Note: the PDK is modified. The flow below ran on ASAP7 with modified .lib files, in which the cells' delays, pin capacitances and power were randomly rescaled. The results are therefore not those of the original ASAP7. The other PDK files (.lef, .gds, wire RC) are unchanged.

$ cat config.mk
export PLATFORM = asap7
export DESIGN_NAME = activation_lut_loader
export DESIGN_NICKNAME = d
export VERILOG_FILES = /design/src/rtl/activation_lut_loader.sv
export SDC_FILE = /design/constraint.sdc
export NUM_CORES = 1
export LEC_CHECK = 0
export BUFFER_PORTS_ARGS = -buffer_cell BUFx2_ASAP7_75t_R
export CORE_ASPECT_RATIO = 0.6
export CORE_MARGIN = 1
export CORE_UTILIZATION = 30
export CORNER = WC
export DETAILED_ROUTE_END_ITERATION = 8
export SYNTH_ARGS = -nofsm -noshare
export SYNTH_HDL_FRONTEND = slang
export SYNTH_SLANG_ARGS = --single-unit
export WC_NLDM_LIB_FILES = /design/modified/asap7sc7p5t_AO_RVT_SS_nldm_211120.lib /design/modified/asap7sc7p5t_INVBUF_RVT_SS_nldm_220122.lib /design/modified/asap7sc7p5t_OA_RVT_SS_nldm_211120.lib /design/modified/asap7sc7p5t_SIMPLE_RVT_SS_nldm_211120.lib /design/modified/asap7sc7p5t_SEQ_RVT_SS_nldm_220123.lib
$ cat constraint.sdc
# times in ps, capacitances in fF
create_clock -name i_clk -period 735 [get_ports i_clk]
set_clock_uncertainty 15 [all_clocks]
set_input_delay 110.25 -clock i_clk [delete_from_list [all_inputs] [get_ports i_clk]]
set_output_delay 110.25 -clock i_clk [all_outputs]
set_load 3 [all_outputs]
$ cat src/rtl/activation_lut_loader.sv
// Write side of the activation-function LUT: serial valid/ready loader into a
// DEPTH-entry register file, with a combinational (base, next_data) read port.
module activation_lut_loader #(
    parameter int DATA_W = 8,
    parameter int ADDR_W = 4
) (
    input  logic              i_clk,
    input  logic              i_rst,
    input  logic              i_load_start,
    input  logic              i_wr_valid,
    output logic              o_wr_ready,
    input  logic [DATA_W-1:0] i_wr_data,
    output logic [ADDR_W:0]   o_load_count,
    output logic              o_load_done,
    output logic              o_table_valid,
    input  logic [ADDR_W-1:0] i_address,
    output logic [DATA_W-1:0] o_base,
    output logic [DATA_W-1:0] o_next_data
);
    localparam int DEPTH = 2**ADDR_W;

    typedef enum logic {S_IDLE, S_LOAD} state_t;

    state_t                        r_state, w_state_nxt;
    logic [ADDR_W-1:0]             r_wr_ptr;
    logic [ADDR_W:0]               r_load_count;
    logic                          r_load_done;
    logic                          r_table_valid;
    logic [DEPTH-1:0][DATA_W-1:0]  r_mem;
    logic                          w_xfer;
    logic                          w_last;
    logic [ADDR_W-1:0]             w_next_addr;

    // A restart in the same cycle as a transfer discards the transfer.
    assign w_xfer = i_wr_valid & o_wr_ready & ~i_load_start;
    assign w_last = w_xfer & (r_wr_ptr == ADDR_W'(DEPTH-1));

    always_ff @(posedge i_clk or posedge i_rst) begin
        if (i_rst) r_state <= S_IDLE;
        else       r_state <= w_state_nxt;
    end

    always_comb begin
        w_state_nxt = r_state;
        case (r_state)
            S_IDLE:  if (i_load_start) w_state_nxt = S_LOAD;
            S_LOAD:  if (w_last)       w_state_nxt = S_IDLE;
            default: w_state_nxt = S_IDLE;
        endcase
    end

    always_comb begin
        o_wr_ready = (r_state == S_LOAD);
    end

    always_ff @(posedge i_clk or posedge i_rst) begin
        if (i_rst) begin
            r_wr_ptr      <= '0;
            r_load_count  <= '0;
            r_load_done   <= 1'b0;
            r_table_valid <= 1'b0;
            r_mem         <= '0;
        end else begin
            r_load_done <= w_last;
            if (i_load_start) begin
                r_wr_ptr      <= '0;
                r_load_count  <= '0;
                r_table_valid <= 1'b0;
            end else if (w_xfer) begin
                r_mem[r_wr_ptr] <= i_wr_data;
                r_wr_ptr        <= r_wr_ptr + ADDR_W'(1);
                r_load_count    <= r_load_count + (ADDR_W+1)'(1);
                if (w_last) r_table_valid <= 1'b1;
            end
        end
    end

    // Top entry saturates rather than wrapping to entry 0.
    assign w_next_addr = (i_address == ADDR_W'(DEPTH-1)) ? i_address : i_address + ADDR_W'(1);

    assign o_base        = r_mem[i_address];
    assign o_next_data   = r_mem[w_next_addr];
    assign o_load_count  = r_load_count;
    assign o_load_done   = r_load_done;
    assign o_table_valid = r_table_valid;

endmodule

$ cat asap7_excerpts/config.mk
# Some lines of asap7/config.mk
# The design's config.mk overrides what is set with ?=.
export DONT_USE_CELLS          = *x1p*_ASAP7* *xp*_ASAP7*
export DONT_USE_CELLS          += SDF* ICG*
export MIN_ROUTING_LAYER       ?= M2
export MIN_CLK_ROUTING_LAYER   ?= M4
export MAX_ROUTING_LAYER       ?= M7
$ cat asap7_excerpts/tech.lef
# Some lines of asap7/lef/asap7_tech_1x_201209.lef
LAYER M1
  TYPE ROUTING ;
  DIRECTION VERTICAL ;
  PITCH 0.036 ;
  WIDTH 0.018 ;
END M1
LAYER M2
  TYPE ROUTING ;
  DIRECTION HORIZONTAL ;
  WIDTH 0.018 ;
  PITCH 0.045 0.036 ;
END M2
LAYER M3
  TYPE ROUTING ;
  DIRECTION VERTICAL ;
  PITCH 0.036 ;
  WIDTH 0.018 ;
END M3
LAYER M4
  TYPE ROUTING ;
  DIRECTION HORIZONTAL ;
  PITCH 0.048 ;
  WIDTH 0.024 ;
END M4
LAYER M5
  TYPE ROUTING ;
  DIRECTION VERTICAL ;
  PITCH 0.048 ;
  WIDTH 0.024 ;
END M5
LAYER M6
  TYPE ROUTING ;
  DIRECTION HORIZONTAL ;
  PITCH 0.064 ;
  WIDTH 0.032 ;
END M6
LAYER M7
  TYPE ROUTING ;
  DIRECTION VERTICAL ;
  PITCH 0.064 ;
  WIDTH 0.032 ;
  TYPE ROUTING ;
  DIRECTION VERTICAL ;
END M7
# Some lines of asap7/lef/asap7sc7p5t_28_R_1x_220121a.lef
SITE asap7sc7p5t
  CLASS CORE ;
  SIZE 0.054 BY 0.270 ;
END asap7sc7p5t
$ cat asap7_excerpts/setRC.tcl
# Some lines of asap7/setRC.tcl
# kohm/um and fF/um, for estimates until the routed wires are extracted.
set_layer_rc -layer M2 -resistance 4.62311E-02 -capacitance 1.84542E-01
set_layer_rc -layer M3 -resistance 3.63251E-02 -capacitance 1.53955E-01
set_layer_rc -layer M4 -resistance 2.03083E-02 -capacitance 1.89434E-01
set_layer_rc -layer M5 -resistance 1.93005E-02 -capacitance 1.71593E-01
set_layer_rc -layer M6 -resistance 1.18619E-02 -capacitance 1.76146E-01
set_layer_rc -layer M7 -resistance 1.25311E-02 -capacitance 1.47030E-01
set_wire_rc -signal -resistance 3.23151E-02 -capacitance 1.73323E-01
set_wire_rc -clock -resistance 5.13971E-02 -capacitance 1.44549E-01
$ cat asap7_excerpts/modified/cells.lib
/* Modified .lib (not the original ASAP7 values) */
/* Excerpt of the modified library that the flow read. Cells: for some kinds of gate, the type with
   the most total area after synthesis of run 1. It also covers part of the worst setup path after
   synthesis of run 1. Delay tables are given for some arcs of that path, cut to the rows and
   columns near its slews and loads. Where several tables fit an arc's edges, the slowest sets its
   delay; tables that set no delay on this path are left out. The other tables are samples, cut to
   their first index points. All files have the units and conditions of the first. Everything else
   is left out. */
/* /design/modified/asap7sc7p5t_AO_RVT_SS_nldm_211120.lib (modified) */
library (asap7sc7p5t_AO_RVT_SS_nldm_211120) {
  delay_model : table_lookup;
  capacitive_load_unit (1,ff);
  leakage_power_unit : "1pW";
  time_unit : "1ps";
  voltage_unit : "1V";
  input_threshold_pct_fall : 50;
  input_threshold_pct_rise : 50;
  nom_voltage : 0.63;
  output_threshold_pct_fall : 50;
  output_threshold_pct_rise : 50;
  slew_lower_threshold_pct_fall : 10;
  slew_lower_threshold_pct_rise : 10;
  slew_upper_threshold_pct_fall : 90;
  slew_upper_threshold_pct_rise : 90;
  lu_table_template (delay_template_7x7_x1) {
    variable_1 : input_net_transition;
    variable_2 : total_output_net_capacitance;
  }
  cell (AO21x1_ASAP7_75t_R) {
    area : 0.08748;
    leakage_power () {
      value : 3701.72;
    }
    pin (Y) {
      direction : output;
      function : "(A1 * A2) + (B)";
      max_capacitance : 46.08;
    }
    pin (A1) {
      direction : input;
      capacitance : 0.509361;
      rise_capacitance : 0.509361;
      fall_capacitance : 0.501989;
    }
    pin (A2) {
      direction : input;
      capacitance : 0.522969;
      rise_capacitance : 0.522734;
      fall_capacitance : 0.522969;
    }
    pin (B) {
      direction : input;
      capacitance : 0.52385;
      rise_capacitance : 0.520088;
      fall_capacitance : 0.52385;
    }
  }
  cell (AO32x1_ASAP7_75t_R) {
    area : 0.11664;
    pin (Y) {
      direction : output;
      function : "(A1 * A2 * A3) + (B1 * B2)";
      max_capacitance : 46.08;
      timing () {
        related_pin : "B2";
        timing_sense : positive_unate;
        timing_type : combinational;
        when : "(A1 * A2 * !A3 * B1)";
        cell_fall (delay_template_7x7_x1) {
          index_1 ("10, 20");
          index_2 ("0.72, 1.44, 2.88");
          values ( \
            "43.1147, 48.1576, 56.6985", \
            "45.6809, 50.8291, 59.3191" \
          );
        }
      }
    }
    pin (A1) {
      direction : input;
      capacitance : 0.462308;
      rise_capacitance : 0.459465;
      fall_capacitance : 0.462308;
    }
    pin (A2) {
      direction : input;
      capacitance : 0.379025;
      rise_capacitance : 0.379025;
      fall_capacitance : 0.37637;
    }
    pin (A3) {
      direction : input;
      capacitance : 0.426842;
      rise_capacitance : 0.426842;
      fall_capacitance : 0.423061;
    }
    pin (B1) {
      direction : input;
      capacitance : 0.411238;
      rise_capacitance : 0.411238;
      fall_capacitance : 0.411005;
    }
    pin (B2) {
      direction : input;
      capacitance : 0.369363;
      rise_capacitance : 0.369363;
      fall_capacitance : 0.365215;
    }
  }
}
/* /design/modified/asap7sc7p5t_INVBUF_RVT_SS_nldm_220122.lib (modified) */
library (asap7sc7p5t_INVBUF_RVT_SS_nldm_211120) {
  lu_table_template (delay_template_7x7_x1) {
    variable_1 : input_net_transition;
    variable_2 : total_output_net_capacitance;
  }
  cell (BUFx2_ASAP7_75t_R) {
    area : 0.0729;
    leakage_power () {
      value : 3507.77;
    }
    pin (Y) {
      direction : output;
      function : "A";
      max_capacitance : 92.16;
    }
    pin (A) {
      direction : input;
      capacitance : 0.34442;
      rise_capacitance : 0.34442;
      fall_capacitance : 0.344335;
    }
  }
  cell (BUFx6f_ASAP7_75t_R) {
    area : 0.1458;
    pin (Y) {
      direction : output;
      function : "A";
      max_capacitance : 184.32;
      timing () {
        related_pin : "A";
        timing_sense : positive_unate;
        timing_type : combinational;
        cell_fall (delay_template_7x7_x1) {
          index_1 ("5, 10, 20");
          index_2 ("2.88, 5.76, 11.52");
          values ( \
            "17.3417, 19.8443, 24.0126", \
            "18.7406, 21.1959, 25.3278", \
            "21.3181, 23.8224, 28.0002" \
          );
        }
      }
    }
    pin (A) {
      direction : input;
      capacitance : 0.761083;
      rise_capacitance : 0.761083;
      fall_capacitance : 0.760254;
    }
  }
  cell (INVx1_ASAP7_75t_R) {
    area : 0.04374;
    leakage_power () {
      value : 834.446;
    }
    pin (Y) {
      direction : output;
      function : "!A";
      max_capacitance : 46.08;
      timing () {
        related_pin : "A";
        timing_sense : negative_unate;
        timing_type : combinational;
        cell_rise (delay_template_7x7_x1) {
          index_1 ("5, 10, 20");
          index_2 ("0.72, 1.44");
          values ( \
            "8.04818, 11.8449", \
            "9.48146, 13.3043", \
            "12.3201, 16.2233" \
          );
        }
      }
    }
    pin (A) {
      direction : input;
      capacitance : 0.497739;
      rise_capacitance : 0.497739;
      fall_capacitance : 0.497176;
    }
  }
}
/* /design/modified/asap7sc7p5t_OA_RVT_SS_nldm_211120.lib (modified) */
library (asap7sc7p5t_OA_RVT_SS_nldm_211120) {
  lu_table_template (delay_template_7x7_x1) {
    variable_1 : input_net_transition;
    variable_2 : total_output_net_capacitance;
  }
  power_lut_template (power_template_7x7_x1) {
    variable_1 : input_transition_time;
    variable_2 : total_output_net_capacitance;
  }
  cell (OA21x2_ASAP7_75t_R) {
    area : 0.10206;
    leakage_power () {
      value : 4043;
    }
    pin (Y) {
      direction : output;
      function : "(A1 * B) + (A2 * B)";
      max_capacitance : 92.16;
      timing () {
        related_pin : "A1";
        timing_sense : positive_unate;
        timing_type : combinational;
        cell_fall (delay_template_7x7_x1) {
          index_1 ("10, 20");
          index_2 ("1.44, 2.88");
          values ( \
            "34.5853, 39.4536", \
            "36.6967, 41.5795" \
          );
        }
      }
      timing () {
        related_pin : "B";
        timing_sense : positive_unate;
        timing_type : combinational;
        when : "(A1 * !A2)";
        cell_fall (delay_template_7x7_x1) {
          index_1 ("10, 20");
          index_2 ("1.44, 2.88");
          values ( \
            "24.5116, 28.6391", \
            "27.95, 32.0817" \
          );
        }
      }
      internal_power () {
        related_pin : "B";
        when : "(!A1 * A2)";
        rise_power (power_template_7x7_x1) {
          index_1 ("5, 10, 20");
          index_2 ("1.44, 2.88");
          values ( \
            "0.0908516, 0.0948427", \
            "0.0895805, 0.0934309", \
            "0.0874335, 0.0909203" \
          );
        }
      }
    }
    pin (A1) {
      direction : input;
      capacitance : 0.430924;
      rise_capacitance : 0.426998;
      fall_capacitance : 0.430924;
    }
    pin (A2) {
      direction : input;
      capacitance : 0.456056;
      rise_capacitance : 0.456056;
      fall_capacitance : 0.455402;
    }
    pin (B) {
      direction : input;
      capacitance : 0.446551;
      rise_capacitance : 0.446551;
      fall_capacitance : 0.441459;
    }
  }
}
/* /design/modified/asap7sc7p5t_SIMPLE_RVT_SS_nldm_211120.lib (modified) */
library (asap7sc7p5t_SIMPLE_RVT_SS_nldm_211120) {
  lu_table_template (delay_template_7x7_x1) {
    variable_1 : input_net_transition;
    variable_2 : total_output_net_capacitance;
  }
  power_lut_template (power_template_7x7_x1) {
    variable_1 : input_transition_time;
    variable_2 : total_output_net_capacitance;
  }
  cell (AND2x2_ASAP7_75t_R) {
    area : 0.08748;
    leakage_power () {
      value : 3319.94;
    }
    pin (Y) {
      direction : output;
      function : "(A * B)";
      max_capacitance : 92.16;
      timing () {
        related_pin : "A";
        timing_sense : positive_unate;
        timing_type : combinational;
        cell_rise (delay_template_7x7_x1) {
          index_1 ("5, 10");
          index_2 ("1.44, 2.88");
          values ( \
            "25.4984, 30.6112", \
            "26.7834, 31.8936" \
          );
        }
      }
    }
    pin (A) {
      direction : input;
      capacitance : 0.380372;
      rise_capacitance : 0.380372;
      fall_capacitance : 0.371581;
    }
    pin (B) {
      direction : input;
      capacitance : 0.41683;
      rise_capacitance : 0.416405;
      fall_capacitance : 0.41683;
    }
  }
  cell (NAND2x1_ASAP7_75t_R) {
    area : 0.08748;
    leakage_power () {
      value : 1305.47;
    }
    pin (Y) {
      direction : output;
      function : "(!A) + (!B)";
      max_capacitance : 46.08;
      timing () {
        related_pin : "A";
        timing_sense : negative_unate;
        timing_type : combinational;
        cell_rise (delay_template_7x7_x1) {
          index_1 ("5, 10, 20");
          index_2 ("0.72, 1.44");
          values ( \
            "12.077, 15.9064", \
            "13.4035, 17.2658", \
            "16.2578, 20.0966" \
          );
        }
      }
      internal_power () {
        related_pin : "B";
        rise_power (power_template_7x7_x1) {
          index_1 ("5, 10, 20");
          index_2 ("0.72, 1.44, 2.88");
          values ( \
            "0.137802, 0.142113, 0.145248", \
            "0.132143, 0.13754, 0.141278", \
            "0.127748, 0.130659, 0.136109" \
          );
        }
      }
    }
    pin (A) {
      direction : input;
      capacitance : 0.813911;
      rise_capacitance : 0.813911;
      fall_capacitance : 0.78533;
    }
    pin (B) {
      direction : input;
      capacitance : 0.813511;
      rise_capacitance : 0.81343;
      fall_capacitance : 0.813511;
    }
  }
  cell (NOR2x1_ASAP7_75t_R) {
    area : 0.08748;
    leakage_power () {
      value : 1785.34;
    }
    pin (Y) {
      direction : output;
      function : "(!A * !B)";
      max_capacitance : 46.08;
      timing () {
        related_pin : "A";
        timing_sense : negative_unate;
        timing_type : combinational;
        cell_rise (delay_template_7x7_x1) {
          index_1 ("5, 10, 20");
          index_2 ("0.72, 1.44");
          values ( \
            "11.5741, 15.4337", \
            "12.9287, 16.817", \
            "15.2738, 19.1911" \
          );
        }
      }
    }
    pin (A) {
      direction : input;
      capacitance : 0.893195;
      rise_capacitance : 0.867437;
      fall_capacitance : 0.893195;
    }
    pin (B) {
      direction : input;
      capacitance : 0.907871;
      rise_capacitance : 0.907871;
      fall_capacitance : 0.906234;
    }
  }
  cell (OR2x2_ASAP7_75t_R) {
    area : 0.08748;
    pin (Y) {
      direction : output;
      function : "(A) + (B)";
      max_capacitance : 92.16;
      timing () {
        related_pin : "B";
        timing_sense : positive_unate;
        timing_type : combinational;
        cell_fall (delay_template_7x7_x1) {
          index_1 ("10, 20");
          index_2 ("1.44, 2.88");
          values ( \
            "32.7342, 37.4863", \
            "35.3034, 40.0666" \
          );
        }
      }
    }
    pin (A) {
      direction : input;
      capacitance : 0.331124;
      rise_capacitance : 0.32525;
      fall_capacitance : 0.331124;
    }
    pin (B) {
      direction : input;
      capacitance : 0.340775;
      rise_capacitance : 0.340775;
      fall_capacitance : 0.34007;
    }
  }
  cell (OR3x1_ASAP7_75t_R) {
    area : 0.08748;
    leakage_power () {
      value : 1634.37;
    }
    pin (Y) {
      direction : output;
      function : "(A) + (B) + (C)";
      max_capacitance : 46.08;
    }
    pin (A) {
      direction : input;
      capacitance : 0.384425;
      rise_capacitance : 0.384425;
      fall_capacitance : 0.383907;
    }
    pin (B) {
      direction : input;
      capacitance : 0.357632;
      rise_capacitance : 0.353016;
      fall_capacitance : 0.357632;
    }
    pin (C) {
      direction : input;
      capacitance : 0.357997;
      rise_capacitance : 0.351743;
      fall_capacitance : 0.357997;
    }
  }
  cell (TIEHIx1_ASAP7_75t_R) {
    area : 0.04374;
    leakage_power () {
      value : 1.92977;
    }
    pin (H) {
      direction : output;
      function : "1";
    }
  }
  cell (XNOR2x2_ASAP7_75t_R) {
    area : 0.16038;
    leakage_power () {
      value : 4657.54;
    }
    pin (Y) {
      direction : output;
      function : "(A * B) + (!A * !B)";
      max_capacitance : 92.16;
      timing () {
        related_pin : "A";
        timing_sense : positive_unate;
        timing_type : combinational;
        when : "B";
        cell_rise (delay_template_7x7_x1) {
          index_1 ("5, 10");
          index_2 ("1.44, 2.88, 5.76");
          values ( \
            "29.3256, 34.7376, 44.0887", \
            "30.5426, 35.9566, 45.3085" \
          );
        }
      }
    }
    pin (A) {
      direction : input;
      capacitance : 0.667621;
      rise_capacitance : 0.667019;
      fall_capacitance : 0.667621;
    }
    pin (B) {
      direction : input;
      capacitance : 0.635505;
      rise_capacitance : 0.635505;
      fall_capacitance : 0.5725;
    }
  }
}
/* /design/modified/asap7sc7p5t_SEQ_RVT_SS_nldm_220123.lib (modified) */
library (asap7sc7p5t_SEQ_RVT_SS_nldm_220123) {
  lu_table_template (delay_template_7x7) {
    variable_1 : input_net_transition;
    variable_2 : total_output_net_capacitance;
  }
  power_lut_template (passive_power_template_7x1) {
    variable_1 : input_transition_time;
  }
  cell (DFFASRHQNx1_ASAP7_75t_R) {
    area : 0.37908;
    leakage_power () {
      value : 8849.7;
    }
    pin (QN) {
      direction : output;
      function : "IQN";
      max_capacitance : 46.08;
      timing () {
        related_pin : "CLK";
        timing_sense : non_unate;
        timing_type : rising_edge;
        cell_rise (delay_template_7x7) {
          index_1 ("5, 10");
          index_2 ("0.72, 1.44");
          values ( \
            "79.1817, 87.719", \
            "81.1158, 89.6685" \
          );
        }
      }
    }
    pin (CLK) {
      direction : input;
      capacitance : 0.399263;
      rise_capacitance : 0.399263;
      fall_capacitance : 0.398724;
      internal_power () {
        when : "(!D * !RESETN * !SETN * !QN)";
        rise_power (passive_power_template_7x1) {
          index_1 ("5, 10");
          values ( \
            "0.14222, 0.141166" \
          );
        }
      }
    }
    pin (D) {
      direction : input;
      capacitance : 0.485586;
      rise_capacitance : 0.485586;
      fall_capacitance : 0.479958;
    }
    pin (RESETN) {
      direction : input;
      capacitance : 0.647703;
      rise_capacitance : 0.647703;
      fall_capacitance : 0.644981;
    }
    pin (SETN) {
      direction : input;
      capacitance : 0.944297;
      rise_capacitance : 0.944297;
      fall_capacitance : 0.943828;
    }
    ff (IQN,IQNN) {
      clear : "!SETN";
      clocked_on : "CLK";
      next_state : "!D";
      preset : "!RESETN";
    }
  }
}
The following results are with the modified .lib, not the original.
* The excerpt's cells in the synthesized netlist of run 1
** Cells by type
- DFFASRHQNx1 :: count 140, area of all instances 53.071 um^2
- OA21x2 :: count 154, area of all instances 15.717 um^2
- NAND2x1 :: count 164, area of all instances 14.347 um^2
- AO21x1 :: count 99, area of all instances 8.661 um^2
- BUFx2 :: count 79, area of all instances 5.759 um^2
- INVx1 :: count 80, area of all instances 3.499 um^2
- AO32x1 :: count 23, area of all instances 2.683 um^2
- OR3x1 :: count 26, area of all instances 2.274 um^2
- AND2x2 :: count 24, area of all instances 2.100 um^2
- BUFx6f :: count 9, area of all instances 1.312 um^2
- NOR2x1 :: count 11, area of all instances 0.962 um^2
- XNOR2x2 :: count 6, area of all instances 0.962 um^2
- OR2x2 :: count 8, area of all instances 0.700 um^2
- TIEHIx1 :: count 1, area of all instances 0.044 um^2
- types not in the excerpt (22) :: count 187, area of all instances 21.578 um^2
- all cells :: count 1011, area of all instances 133.669 um^2

* Worst setup path after synthesis of run 1, arc by arc
No wires, ideal clock.
** Launch
- Path type :: input port to output port
- Input arrival :: 110.2 ps
** Arcs
- BUFx6f :: pins A->Y, transitions fall->fall, input transition 0.0 ps, fanout 5, load 3.79 fF, cell delay 16.8 ps
- OR2x2 :: pins B->Y, transitions fall->fall, input transition 10.2 ps, fanout 1, load 0.76 fF, cell delay 30.5 ps
- BUFx6f :: pins A->Y, transitions fall->fall, input transition 13.0 ps, fanout 10, load 5.01 fF, cell delay 21.3 ps
- OA21x2 :: pins B->Y, transitions fall->fall, input transition 11.7 ps, fanout 6, load 2.48 fF, cell delay 28.1 ps
- OA211x2 :: pins C->Y, transitions fall->fall, input transition 21.2 ps, fanout 1, load 0.43 fF, cell delay 51.8 ps
- OA21x2 :: pins A1->Y, transitions fall->fall, input transition 17.8 ps, fanout 1, load 0.37 fF, cell delay 32.6 ps
- AO32x1 :: pins B2->Y, transitions fall->fall, input transition 11.5 ps, fanout 1, load 0.76 fF, cell delay 43.8 ps
- BUFx6f :: pins A->Y, transitions fall->fall, input transition 18.5 ps, fanout 1, load 3.00 fF, cell delay 21.0 ps
** End of the path
- Arrival :: 356.1 ps
- Data required time :: 609.8 ps
- Slack :: 253.6 ps

The following results are with the modified .lib, not the original.
==> qor.csv, run 1 <==
metric,value,unit
M3 wire len,1.49,mm
"count leader, synth",NAND2x1,
area grow syn2layout,11.6,%
GRT Util Overall,0.0801,
sequential area share after synthesis,0.397,
RePlAce Congestion,0.595,
max frequency,1660,MHz
Sequential Power Share,0.305,
period utilization,0.820,
vias in the first global route,8350,
#FFs+latches synth,140,
clk buf depth,2,
"worst slack, placed",139,ps
ANT nets after route,0,
Post-synth top cells,"NAND2x1, OA21x2, DFFASRHQNx1, AO21x1, INVx1",
Root Driver,BUFx8,
later-pin clock latency in the skew report,71,ps
Slew Limit Headroom,0.271,
overall die height,18.4,um
share of layout cells above drive strength 1,0.322,
Cells after Synth,1011,
wire length per cell,2.86,um
P per Cell Area,2900,nW/um^2
Initial DRC Count,301,
Via density,8.07,
Nets,1135,
Post-Route WL,3.67,mm
combinational share of power,0.255,
first-pass GRT wire length,5.27,mm
synth unique cells,36,
Max Fanout on Critical Path,45,
Syn Std Cell Area,134,sq um
IO Count,40,
Yosys warnings,1,
Final Hold Fails,0,
slowest CP cell,OA211x2,
HPWL after DPL,2.53,mm
async set-reset flop share out of synthesis,1.00,
filler cell count,2067,
Antenna diodes,0,
Clock power frac,0.440,
TritonCTS clock tree,done,
# Post-CTS Setup Buffers,0,
HP Class,in -> async,
via count,10400,
port buffer count,39,
drt pass-1 iters,4,
simple-gate share of the synthesized area,0.177,
final setup vio count,0,
Synth Flop Type,DFFASRHQNx1,
post-synthesis adder-cell area fraction,0,
GR Overflow Total,0,
Slew Limit Fails,0,
Max stage delay on crit path,62,ps
M2 WL,1.63,mm
number of H-tree levels,4,
Sink Count,140,
Synth area leader,DFFASRHQNx1,
die footprint,537,sq um
num rows,60,
clock buffer count from CTS,17,
Worst VDD drop,1.50,mV
Tmin final,603,ps
Area contributors post-synth,"DFFASRHQNx1, OA21x2, NAND2x1, AO21x1, OA211x2",
post-cts resize count,0,
RSZ-0062 raised after global routing,no,
P_leak,2730,nW
critical-path cell list,"BUFx3, BUFx6f, NAND3x1, OR2x2, OA211x2, OAI21x1, AO32x1, BUFx2",
Setup crit start kind,input pin,
Sw Ratio,0.367,
sw power,0.158,mW
Max Cap Viol,0,
status,finished clean,
chip width,29.3,um
Synth top area share,0.397,
total core area,441,sq um
setup TNS,0,ps
critical setup path kind,in -> out,
XOR/XNOR Fraction of Synth Area,0.00720,
worst slew pin tran,233,ps
largest family of logic cells by synthesized area,compound AO/OA/AOI/OAI gates,
internal power,0.271,mW
Compound-Gate Fraction of Synth Area,0.324,
drt drc,0,
Crit. End Element,output pin,
"Reg clk slew, reported paths",13,ps
Final Worst Setup Slack,132,ps
"Avg Cell Area, Syn",0.132,sq um
CTS hold repair buffers,0,
WL M4,489,um
largest net degree at the start of global routing,103,
CP Data Required Time,610,ps
arrival time of the worst setup path,478,ps
initial core utilization,0.303,
==> area by class of cell <==
class | count | area, sq um | share of cell area
clock buffers | 19 | 5.86 | 0.0393
clock inverters | 13 | 2.71 | 0.0182
inverters | 81 | 3.59 | 0.0240
multi-input cells | 682 | 67.9 | 0.455
flip-flops and latches | 140 | 53.1 | 0.356
well taps | 151 | 4.40 | 0.0295
tie cells | 140 | 6.12 | 0.0411
repair buffers | 57 | 5.50 | 0.0369
==> logic make-up after synthesis <==
group | count (synthesis)
buffers and inverters | 188
AO/OA/AOI/OAI | 410
XOR/XNOR | 6
other | 1
flip-flops | 140
AND/OR/NAND/NOR | 266
==> metal layers <==
| metal | up-vias | track usage | part of all wire |
|---|---|---|---|
| M5 | 2 | 0.0125 | 0.013 |
| M3 | 823 | 0.126 | 0.41 |
| M7 | - | 0 | 0 |
| M2 | 5911 | 0.225 | 0.45 |
| M6 | 0 | 0 | 0.0011 |
| M1 | 3556 | - | - |
| M4 | 65 | 0.0345 | 0.13 |
==> through the flow <==
stage                     hold slack [ps]  std cells  utilization  total power, mW  instance area (sq um)
after floorplan                      80.1       1150            -            0.224                    140
after global placement               82.2       1251        0.319            0.240                    141
after detailed placement             82.3       1251        0.319            0.241                    141
after CTS                            48.1       1283        0.338            0.431                    149
after global routing                 45.9       1283        0.338            0.446                    149
final                                46.1       1283        0.338            0.432                    149
==> power groups by stage <==
stage          clock network (mW)  logic (mW)  registers (mW)
2_1_floorplan                   0      0.0944           0.130
6_report                    0.190       0.110           0.132
5_1_grt                     0.198       0.116           0.132
3_3_place_gp                    0       0.108           0.133
3_5_place_dp                    0       0.108           0.132
4_1_cts                     0.191       0.109           0.131
==> state kept, by name (all words and copies together) (netlist names) <==
name,cells
o_load_count,5
o_load_done,1
o_table_valid,1
r_wr_ptr,4
r_mem,128
o_wr_ready,1
==> cells in the final DEF, fill, tap and decap left out, types with 3 or more instances in the layout <==
master and instances:
NOR2x1 11, AO32x1 23, AO21x1 99, OR2x2 8, TIEHIx1 140, AOI21x1 7, XNOR2x2 6, OA21x2 154
AO221x1 3, AND2x2 24, AND3x1 21, NAND2x1 164, INVx6 3, OAI21x1 32, OAI22x1 8, OR3x1 26
OA211x2 74, AO21x2 4, BUFx2 37, BUFx6f 18, AND4x1 3, INVx1 79, BUFx16f 16, OR5x1 3
CKINVDCx5p33 4, DFFASRHQNx1 140
==> worst max-delay path: cells and delay by family <==
kind                   cells  cell delay (ps)
buffers and inverters      3              136
AOI/OAI and AO/OA          3              126
and+or+nand+nor            2               75
==> path summary, 6_finish.rpt <==
path | from | to | slack, ps | depth (start not counted)
min | i_rst | o_load_count[4]$_DFFE_PP0P_ | 46 | 2
max | i_address[0] | o_next_data[2] | 132 | 8
max in group asynchronous | i_rst | r_mem[66]$_DFFE_PP0P_ | 498 | 3
max reg2reg | r_wr_ptr[2]$_DFFE_PP0P_ | r_mem[121]$_DFFE_PP0P_ | 296 | 4
min in group i_clk | i_load_start | o_wr_ready$_DFF_PP0_ | 57 | 2
min reg2reg | r_mem[96]$_DFFE_PP0P_ | r_mem[96]$_DFFE_PP0P_ | 82 | 2
(Power assumes the default switching activity.)
==> run 2, diff against run 1 <==
Clock period 735 ps to 620 ps, I/O delays scaled along.
The following results are with the modified .lib, not the original.
==> run 2 against run 1 <==
Non-clock buffer count increased by 6; global-route usage increased by 0.28 points; critical path depth decreased by 1; register-to-register slack got worse by 110 ps; via count increased by 0.99%; final area increased by 0.14%; count of clock-buffer cells in the layout unchanged; worst hold slack got worse by 7.3 ps; clock power increased by 17%; total power increased by 18%; largest cell class unchanged.
==> qor.csv, run 2 (same netlist as run 1, synthesis figures left out) <==
metric,value,unit,change
slowest CP cell,NAND2x1,,
chip width,29.3,um,unchanged
Setup crit start kind,input pin,,
post-cts resize count,0,,unchanged
Initial DRC Count,353,,+17%
"Reg clk slew, reported paths",13,ps,about the same
Slew Limit Headroom,0.109,,-0.162
clk buf depth,2,,unchanged
Final Hold Fails,0,,unchanged
ANT nets after route,0,,unchanged
filler cell count,2053,,-0.68%
Sink Count,140,,unchanged
share of layout cells above drive strength 1,0.326,,+0.00357
Reg2Reg Setup Slack,185,ps,-111 ps
GR Overflow Total,0,,unchanged
final setup vio count,0,,unchanged
Tmin final,554,ps,
WP buf/inv,2,,-1
HP Class,in -> reg,,
initial core utilization,0.303,,unchanged
later-pin clock latency in the skew report,72,ps,about the same
port buffer count,39,,unchanged
die footprint,537,sq um,unchanged
largest net degree at the start of global routing,62,,-40%
critical setup path kind,in -> out,,
Slew Limit Fails,0,,unchanged
Nets,1141,,+0.53%
CP top delay family,simple AND/OR/NAND/NOR gates,,
status,finished clean,,
area grow syn2layout,11.7,%,
first-pass GRT wire length,5.42,mm,+2.8%
"commonest non-fill, non-tap cell in the layout",NAND2x1,,
Crit. End Element,output pin,,
RePlAce Congestion,0.590,,-0.87%
wire length per cell,2.89,um,+1.2%
Root Driver,BUFx8,,
number of H-tree levels,4,,unchanged
GRT Util Overall,0.0829,,+0.00282
Max Cap Viol,0,,unchanged
Post-Route WL,3.73,mm,+1.7%
setup TNS,0,ps,unchanged
HPWL after DPL,2.58,mm,+2.0%
total core area,441,sq um,unchanged
"Most flops, register",r_mem,,
P_leak,2760,nW,+1.1%
Final Power,0.511,mW,+18%
Final Worst Setup Slack,66.1,ps,-66.0 ps
num rows,60,,unchanged
drt pass-1 iters,4,,unchanged
Via density,8.11,,+0.52%
Max stage delay on crit path,81,ps,+18 ps
RSZ-0062 raised after global routing,no,,
drt drc,0,,unchanged
critical-path cell list,"BUFx3, NAND3x1, NAND2x1, AOI211x1, OR3x1, AO32x1, BUFx2",,
arrival time of the worst setup path,446,ps,-32 ps
Antenna diodes,0,,unchanged
"worst slack, placed",75.6,ps,-62.9 ps
worst slew pin tran,285,ps,+51.8 ps
IO Count,40,,unchanged
most frequent cells in the layout,"NAND2x1, OA21x2, DFFASRHQNx1, TIEHIx1, AO21x1",,
via count,10500,,+0.99%
clock buffer count from CTS,17,,unchanged
CP Data Required Time,512,ps,-98 ps
max reg flops,128,,unchanged
# Post-CTS Setup Buffers,0,,unchanged
Max Fanout on Critical Path,21,,-53%
P per Cell Area,3420,nW/um^2,+18%
period utilization,0.893,,
TritonCTS clock tree,done,,
hold_ws,38.7,ps,-7.32 ps
overall die height,18.4,um,unchanged
Worst VDD drop,1.88,mV,+25%
max frequency,1810,MHz,
vias in the first global route,8488,,+1.7%
CTS hold repair buffers,0,,unchanged
run 2: cell count changes in the layout (fill, tap and decap cells not counted), sizes merged:
| cell | before | now |
|---|---|---|
| INV | 88 | 91 |
| CKINVDC | 6 | 3 |
| BUF | 76 | 82 |
run 2: path summary, 6_finish.rpt:
kind / from / to / cells past startpoint
max: i_address[1] / o_next_data[7] / 7
min: i_load_start / o_wr_ready$_DFF_PP0_ / 2
max reg2reg: r_wr_ptr[2]$_DFFE_PP0P_ / r_mem[125]$_DFFE_PP0P_ / 4
min reg2reg: o_table_valid$_DFFE_PP0P_ / o_table_valid$_DFFE_PP0P_ / 2
max in group asynchronous: i_rst / r_mem[99]$_DFFE_PP0P_ / 3
min in group asynchronous: i_rst / o_load_count[4]$_DFFE_PP0P_ / 2
run 2: power by group:
group / switching (mW) / internal (mW) / total, mW
clock network: 0.0969 / 0.125 / 0.223
logic: 0.0710 / 0.0590 / 0.132
registers: 0.0182 / 0.138 / 0.157
run 2: area by class of cell:
class	count	area, sq um	share of cell area
tie	140	6.12	0.0410
clock buffer	19	5.95	0.0398
clock inverter	13	1.95	0.0131
multi-input combinational	682	67.9	0.455
sequential	140	53.1	0.355
timing repair buffer	63	6.37	0.0427
inverter	81	3.59	0.0240
tap	151	4.40	0.0295
run 2: metal layers:
metal / share of wire / vias up / track usage / wire, um
M1: - / 3568 / - / -
M2: 0.44 / 6018 / 0.233 / 1650
M3: 0.41 / 808 / 0.132 / 1520
M4: 0.13 / 66 / 0.0331 / 489
M5: 0.016 / 0 / 0.0146 / 61
M6: 0 / 0 / 0 / 0
M7: 0 / - / 0 / 0
run 2: stage by stage:
step	area, sq um	std cells	util
floorplan	140	1150	-
global placement	141	1257	0.321
detailed placement	141	1257	0.321
CTS	149	1289	0.339
global route	149	1289	0.339
finish	149	1289	0.339
